<file path="src/rtl/hps_pkg.sv">
// Shared constants and FSM state encoding for the HPS magnitude store.
package hps_pkg;

    localparam int DEFAULT_K_WIDTH = 11;
    localparam int HALF_LEN        = 2 ** (DEFAULT_K_WIDTH - 1);
    localparam int FRAME_LAST      = 2 ** DEFAULT_K_WIDTH - 1;

    // state    | meaning
    // EMPTY    | nothing stored since reset, waiting for first bin
    // FILL     | writing lower-half bins into RAM
    // DRAIN    | discarding mirrored upper-half bins
    // HOLD     | frame resident, waiting for reader to release it
    localparam logic [1:0] ST_EMPTY = 2'd0;
    localparam logic [1:0] ST_FILL  = 2'd1;
    localparam logic [1:0] ST_DRAIN = 2'd2;
    localparam logic [1:0] ST_HOLD  = 2'd3;

    function automatic int half_len(input int k);
        return 2 ** (k - 1);
    endfunction

    function automatic int frame_last(input int k);
        return 2 ** k - 1;
    endfunction

endpackage

</file>
<file path="src/rtl/hps_mag_store.sv">
// Stores the lower half of each magnitude frame into RAM and flags the
// frame as resident until the HPS reader releases it.
module hps_mag_store
    import hps_pkg::*;
#(
    parameter int K_WIDTH    = DEFAULT_K_WIDTH,
    parameter int DATA_WIDTH = 32
) (
    input  logic                  clock,
    input  logic                  reset_n,
    input  logic [DATA_WIDTH-1:0] s_axis_tdata,
    input  logic                  s_axis_tvalid,
    input  logic                  s_axis_tlast,
    output logic                  s_axis_tready,
    input  logic                  hps_busy,
    output logic                  ram_we,
    output logic [K_WIDTH-2:0]    ram_addr,
    output logic [DATA_WIDTH-1:0] ram_wdata,
    output logic                  done_storing_mag,
    output logic                  frame_error,
    output logic [7:0]            frame_count
);

    localparam int A_W = K_WIDTH - 1;
    localparam logic [K_WIDTH-1:0] HALF_LAST_IDX = K_WIDTH'(half_len(K_WIDTH) - 1);
    localparam logic [K_WIDTH-1:0] LAST_IDX      = K_WIDTH'(frame_last(K_WIDTH));

    logic [1:0]            state_q, state_d;
    logic [K_WIDTH-1:0]    idx_q, idx_d;
    logic                  we_q, we_d;
    logic [A_W-1:0]        addr_q, addr_d;
    logic [DATA_WIDTH-1:0] wdata_q, wdata_d;
    logic                  done_q, done_d;
    logic                  err_q, err_d;
    logic [7:0]            cnt_q, cnt_d;

    logic accept;
    logic idx_is_last;
    logic frame_end;

    assign s_axis_tready = (state_q != ST_HOLD) || !hps_busy;
    assign accept        = s_axis_tvalid && s_axis_tready;
    assign idx_is_last   = (idx_q == LAST_IDX);
    assign frame_end     = accept && ((state_q == ST_FILL) || (state_q == ST_DRAIN))
                           && (s_axis_tlast || idx_is_last);

    always_comb begin
        state_d = state_q;
        idx_d   = idx_q;
        we_d    = 1'b0;
        addr_d  = addr_q;
        wdata_d = wdata_q;
        done_d  = done_q;
        err_d   = 1'b0;
        cnt_d   = cnt_q;

        if (accept) begin
            unique case (state_q)
                ST_EMPTY, ST_HOLD: begin
                    // tlast on a first bin is flagged but does not end the frame
                    we_d    = 1'b1;
                    addr_d  = '0;
                    wdata_d = s_axis_tdata;
                    idx_d   = K_WIDTH'(1);
                    done_d  = 1'b0;
                    err_d   = s_axis_tlast;
                    state_d = ST_FILL;
                end
                ST_FILL: begin
                    we_d    = 1'b1;
                    addr_d  = idx_q[A_W-1:0];
                    wdata_d = s_axis_tdata;
                    if (!frame_end) begin
                        idx_d = idx_q + K_WIDTH'(1);
                        if (idx_q == HALF_LAST_IDX) begin
                            state_d = ST_DRAIN;
                        end
                    end
                end
                ST_DRAIN: begin
                    if (!frame_end) begin
                        idx_d = idx_q + K_WIDTH'(1);
                    end
                end
            endcase
        end

        if (frame_end) begin
            idx_d   = '0;
            done_d  = 1'b1;
            cnt_d   = cnt_q + 8'd1;
            err_d   = s_axis_tlast != idx_is_last;
            state_d = ST_HOLD;
        end
    end

    always_ff @(posedge clock) begin
        if (!reset_n) begin
            state_q <= ST_EMPTY;
            idx_q   <= '0;
            we_q    <= 1'b0;
            addr_q  <= '0;
            wdata_q <= '0;
            done_q  <= 1'b0;
            err_q   <= 1'b0;
            cnt_q   <= '0;
        end else begin
            state_q <= state_d;
            idx_q   <= idx_d;
            we_q    <= we_d;
            addr_q  <= addr_d;
            wdata_q <= wdata_d;
            done_q  <= done_d;
            err_q   <= err_d;
            cnt_q   <= cnt_d;
        end
    end

    assign ram_we           = we_q;
    assign ram_addr         = addr_q;
    assign ram_wdata        = wdata_q;
    assign done_storing_mag = done_q;
    assign frame_error      = err_q;
    assign frame_count      = cnt_q;

endmodule

</file>
<file path="config.mk">
export PLATFORM = asap7
export DESIGN_NAME = hps_mag_store
export DESIGN_NICKNAME = d
export VERILOG_FILES = /design/src/rtl/hps_pkg.sv /design/src/rtl/hps_mag_store.sv
export SDC_FILE = /design/constraint.sdc
export NUM_CORES = 1
export LEC_CHECK = 0
export BUFFER_PORTS_ARGS = -buffer_cell BUFx2_ASAP7_75t_R
export CAP_MARGIN = 20
export CORE_UTILIZATION = 42
export CORNER = BC
export CTS_CLUSTER_SIZE = 28
export DETAILED_ROUTE_END_ITERATION = 10
export PLACE_DENSITY = 0.7
export SYNTH_ARGS = -nofsm -noshare
export SYNTH_HDL_FRONTEND = slang
export SYNTH_SLANG_ARGS = --single-unit
</file>
<file path="constraint.sdc">
# times in ps, capacitances in fF
create_clock -name clock -period 193 [get_ports clock]
set_clock_uncertainty 15 [all_clocks]
set_input_delay 9.65 -clock clock [delete_from_list [all_inputs] [get_ports clock]]
set_output_delay 9.65 -clock clock [all_outputs]
set_load 10 [all_outputs]
</file>
* Word level (Yosys, flattened, before mapping)
Cells that the tools add are included.
** Storage, ports and cells
- Output and inout bits :: 54
- RAM bits :: 0
- Register bits after elaboration :: 66
- Memories kept :: 0
- Bits of input ports :: 37
- Bits in latches :: 0
- ROM bits :: 0
- Word-level logic and storage cells :: 53
** Cells by class
- Muxes and demuxes :: 13
- Bitwise logic cells :: 1
- Magnitude comparators :: 0
- Div/mod/pow operators :: 0
- Equality and inequality tests :: 8
- Multiply operators :: 0
- Shifts and indexed selects :: 0
- Reduce and logical (&&, ||, !) cells :: 21
- $add $sub $neg :: 2
** Operator list (count)
- case mux 11 bit (2 select lines) :: 1
- case mux 10 bit (2 select lines) :: 1
- adder 11 x 1 -> 11 bit, second input constant :: 1
- == test 11 x 10 -> 1 bit, second input constant :: 1
- == test 11 bit, second input constant :: 1
- adder 8 x 1 -> 8 bit, second input constant :: 1
- AND reduction 2 bit :: 4
- two-way mux 1 bit :: 7
- two-way mux 2 bit :: 3
- nonzero test 2 bit :: 3
- OR reduction 2 bit :: 3
- == test 2 bit, second input constant :: 2
- case mux 2 bit (2 select lines) :: 1
- logical AND 1 bit :: 3
- logical OR 1 bit :: 3
- != test 3 x 2 -> 1 bit, second input constant :: 1
- AND reduction 3 bit :: 1
- nonzero test 3 bit :: 1
- OR reduction 3 bit :: 1
- == test 2 x 1 -> 1 bit, second input constant :: 1
- logical NOT 2 bit :: 1
- != test 2 bit, second input constant :: 1
- logical NOT 1 bit :: 1
- != test 1 bit :: 1
- NOT 1 bit :: 1

* Longest topological paths before layout
- Depth in word-level cells :: 7
- Gate-level depth with buffers :: 7

* Least setup slack after synthesis
Ideal clock, no wire load.
- Path type :: reg2reg
- Start point :: reg idx_q[4]
- End point :: reg idx_q[7]
- Arrival time :: 187.5 ps
- Path buffers :: 2
- Cell stages (with the launch flop) :: 7
- Data required time :: 167.9 ps
- Setup slack :: -19.6 ps
- Period minus slack after synthesis :: 212.6 ps
- Cells stage by stage :: DFFHQNx1 OR4x1 BUFx6f OA31x2 BUFx6f OA221x2 OA211x2
** Between the ends
- Longest elaborated chain between the ends :: 4
- Elaborated cells on any way between the ends :: 6
- Classes of those cells :: add/sub (1); eq/ne (1); mux (1); reduce/logical (3)
** Ends and longest elaborated chain
- start: declaration :: RTL line hps_mag_store.sv:29 : logic [K_WIDTH-1:0] idx_q, idx_d;
- start signal: assignment :: RTL line hps_mag_store.sv:109 : idx_q <= idx_d;
- parallel branches: the longest is 4 deep, another holds adder 11 x 1 -> 11 bit
Several ways; the timed one is not identified.
A chain may end at the register's enable or synchronous reset.

* Worst setup path in the final report
- Start point :: reg idx_q[2]
- End point :: reg cnt_q[6], in the netlist frame_count[6]
** Between the ends
- Longest elaborated chain between the ends :: 3
** Ends and longest elaborated chain
- == test 11 bit :: RTL line hps_mag_store.sv:43 : assign idx_is_last = (idx_q == LAST_IDX);
- logical OR 1 bit :: RTL line hps_mag_store.sv:45 : && (s_axis_tlast || idx_is_last);
- logical AND 1 bit :: RTL line hps_mag_store.sv:45
- end signal: assignment :: RTL line hps_mag_store.sv:115 : cnt_q <= cnt_d;
- end: declaration :: RTL line hps_mag_store.sv:35 : logic [7:0] cnt_q, cnt_d;
No other way between the ends.

==> flow_summary.ini <==
[worst_setup_path]
start_kind = flop
crit_chain = OR5x1 -> OA31x2 -> BUFx6f -> OR3x1 -> AOI21x1
worstPathMaxFanout = 17
cp_num_buf_inv = 1
cp.arrival_ps = 210
crit_type = reg -> reg
crit_family = simple AND/OR/NAND/NOR gates
critPathMaxStageDelay_ps = 47
required_ps = 214
critPathSlowestCell = DFFHQNx1
cp-end-kind = flop

[grt]
grt_max_degree = 40
grt_pass1_vias = 3438
track_usage_pct = 8.04
grt_pass1_wl_mm = 1.55
grt_overflow_total = 0

[timing]
max_freq_mhz = 5280
rsz0062_at_grt = false
finalSetupTns_ps = 0
finalHoldViolations = 0
slew_headroom_pct = 83.6
slew_violations = 0
fin_hold_ws_ps = 4.96
finalCritPeriodShare_pct = 98.1
period_minus_slack_ps = 189
worst_pin_slew_ps = 52.6
setup_slack_ps = 3.67
setup_viol = 0

[status]
status = finished clean

[floorplan]
start_util_pct = 42.8
ios = 91
rows = 37
core-area_um2 = 100
dieHeight_um = 12.1
die_area_um2 = 147
die_w_um = 12.1

[drt]
drt-initial-drc-count = 62
drtAntennaViolNets = 0
route.detailed.drc = 0
drtPass1Iterations = 4
drt_wl_total_um = 926
vias = 3585
via_per_inst = 6.04
wl_per_cell_um = 1.56

[cts]
cts-root-buf = BUFx2
htreeDepth = 3
cts.clk_slew.worst_paths_ps = 22
tritoncts = built
clock_sinks = 66
cts_buffers = 9
clock_latency_ps = 45
clockBufferDepth = 2

[place]
dp.cells = 504
gp_congestion = 0.506
portBuffers = 90
dp_hpwl_um = 630
preCtsSetupSlack_ps = 3.73
placed_cell_area_um2 = 52.5

[power]
finalPower_mw = 1.10
p_leak_nw = 38.1
power.density_nw_per_um2 = 18600
ir_worst_vdd_v = 0.00600

[yosys]
yosysTopAreaCell = DFFHQNx1
synth_nets = 373
synth-seq-cells = 66
syn_area_um2 = 43.0
synth.area.top_cells = DFFHQNx1, OA211x2, INVx1, OR2x2, AND2x2
postSynthAreaPerCell_um2 = 0.128
ys_seq_area_share_pct = 44.8
ys_warn_count = 1
synth_cell_type_count = 29
synth.top_cell.area_share_pct = 44.8
postSynthCellCount = 336

[job]
cap_violations = 0

[finish]
multi_input_area_um2 = 18.9
finalCoreUtilization_pct = 59.1
syn_to_final_growth_pct = 37.9
drive_gt1_share_pct = 60.4
fillers = 526
fin_area_um2 = 59.3
fin_cells = 594
nets = 554
final-seq-area_um2 = 19.3
diodes = 0

[worst_hold_path]
hold_path_class = in -> reg
-- kinds of logic after synthesis --
| kind of cell | Yosys count | share of synthesized area, % |
|---|---|---|
| xor+xnor | 5 | 1.87 |
| compound gates | 82 | 22.9 |
| flops | 66 | 44.8 |
| simple gates | 92 | 19.3 |
| buf+inv | 91 | 11.1 |
-- worst min-delay path, stage by stage --
cell	delay, ps
BUFx2	10
BUFx2	24
BUFx2	23
OAI21x1	6
AOI21x1	5
-- routing by layer --
layer | vias to the layer above | track usage [%] | wire, um
M7 | - | 0 | 0
M6 | 0 | 0 | 0
M5 | 0 | 3.80 | 43
M4 | 59 | 2.27 | 81
M3 | 193 | 15.6 | 439
M2 | 1872 | 17.8 | 362
M1 | 1461 | - | -
-- power by group --
part	total, mW	internal [mW]	switching (mW)
combinational	0.281	0.121	0.160
sequential	0.550	0.540	0.00996
clock	0.274	0.106	0.168
total	1.10	0.766	0.338
-- cells in the final DEF (no fill, tap or decap), types with 2 or more instances in the layout --
cell      Yosys  layout
AO21x1        8       8
OR2x2        34      34
OAI22x1       9       9
XNOR2x2       4       4
BUFx2        19     176
AND3x1        8       8
OR3x1         6       6
AO32x1        2       2
BUFx4f        0       2
OAI21x1       8       8
OR5x1         3       3
OA211x2      42      42
DFFHQNx1     66      64
AND2x2       17      17
INVx1        69      69
BUFx3         1      22
DFFHQNx2      0       2
BUFx6f        2       6
OR4x1         6       6
OA21x2        6       6
AOI21x1       2       2
NOR2x1        9       9
NAND2x1       7       7
-- final cells by class --
type	instances	area share [%]
sequential	66	32.5
multi-input combinational	179	32.0
timing repair buffer	192	24.9
inverter	69	5.09
tap	74	3.64
clock buffer	14	1.87
-- synthesized netlist by cell type --
master    count
INVx1        69
DFFHQNx1     66
OA211x2      42
OR2x2        34
BUFx2        19
AND2x2       17
NOR2x1        9
OAI22x1       9
AND3x1        8
AO21x1        8
OAI21x1       8
NAND2x1       7
OA21x2        6
OR3x1         6
OR4x1         6
XNOR2x2       4
OR5x1         3
AO32x1        2
AOI21x1       2
BUFx6f        2
AND4x1        1
AO22x1        1
AOI211x1      1
AOI22x1       1
BUFx3         1
NOR3x1        1
OA221x2       1
OA31x2        1
XOR2x2        1
-- registers in the layout, indices dropped and copies added, names as in the netlist --
signal,flops
idx_q,11
ram_we,1
frame_count,8
frame_error,1
done_storing_mag,1
ram_addr,10
state_q,2
ram_wdata,32
-- path summary, 6_finish.rpt --
kind	startpoint	to	slack (ps)	cells after the start
worst min-delay path	reset_n	frame_count[6]	5	5
worst min register to register	frame_count[6]	frame_count[6]	24	1
worst max register to register	idx_q[2]	frame_count[6]	4	5
worst max-delay path	idx_q[2]	frame_count[6]	4	5
-- timing repair --
action / in CTS / in global routing
endpoints found under the hold margin: 49 / 0
resized for setup: 1 / 0
setup buffers: 2 / 0
setup endpoints to repair: 1 / 0
hold buffers: 74 / 0
No activity file was read; power rests on OpenSTA's default activity.
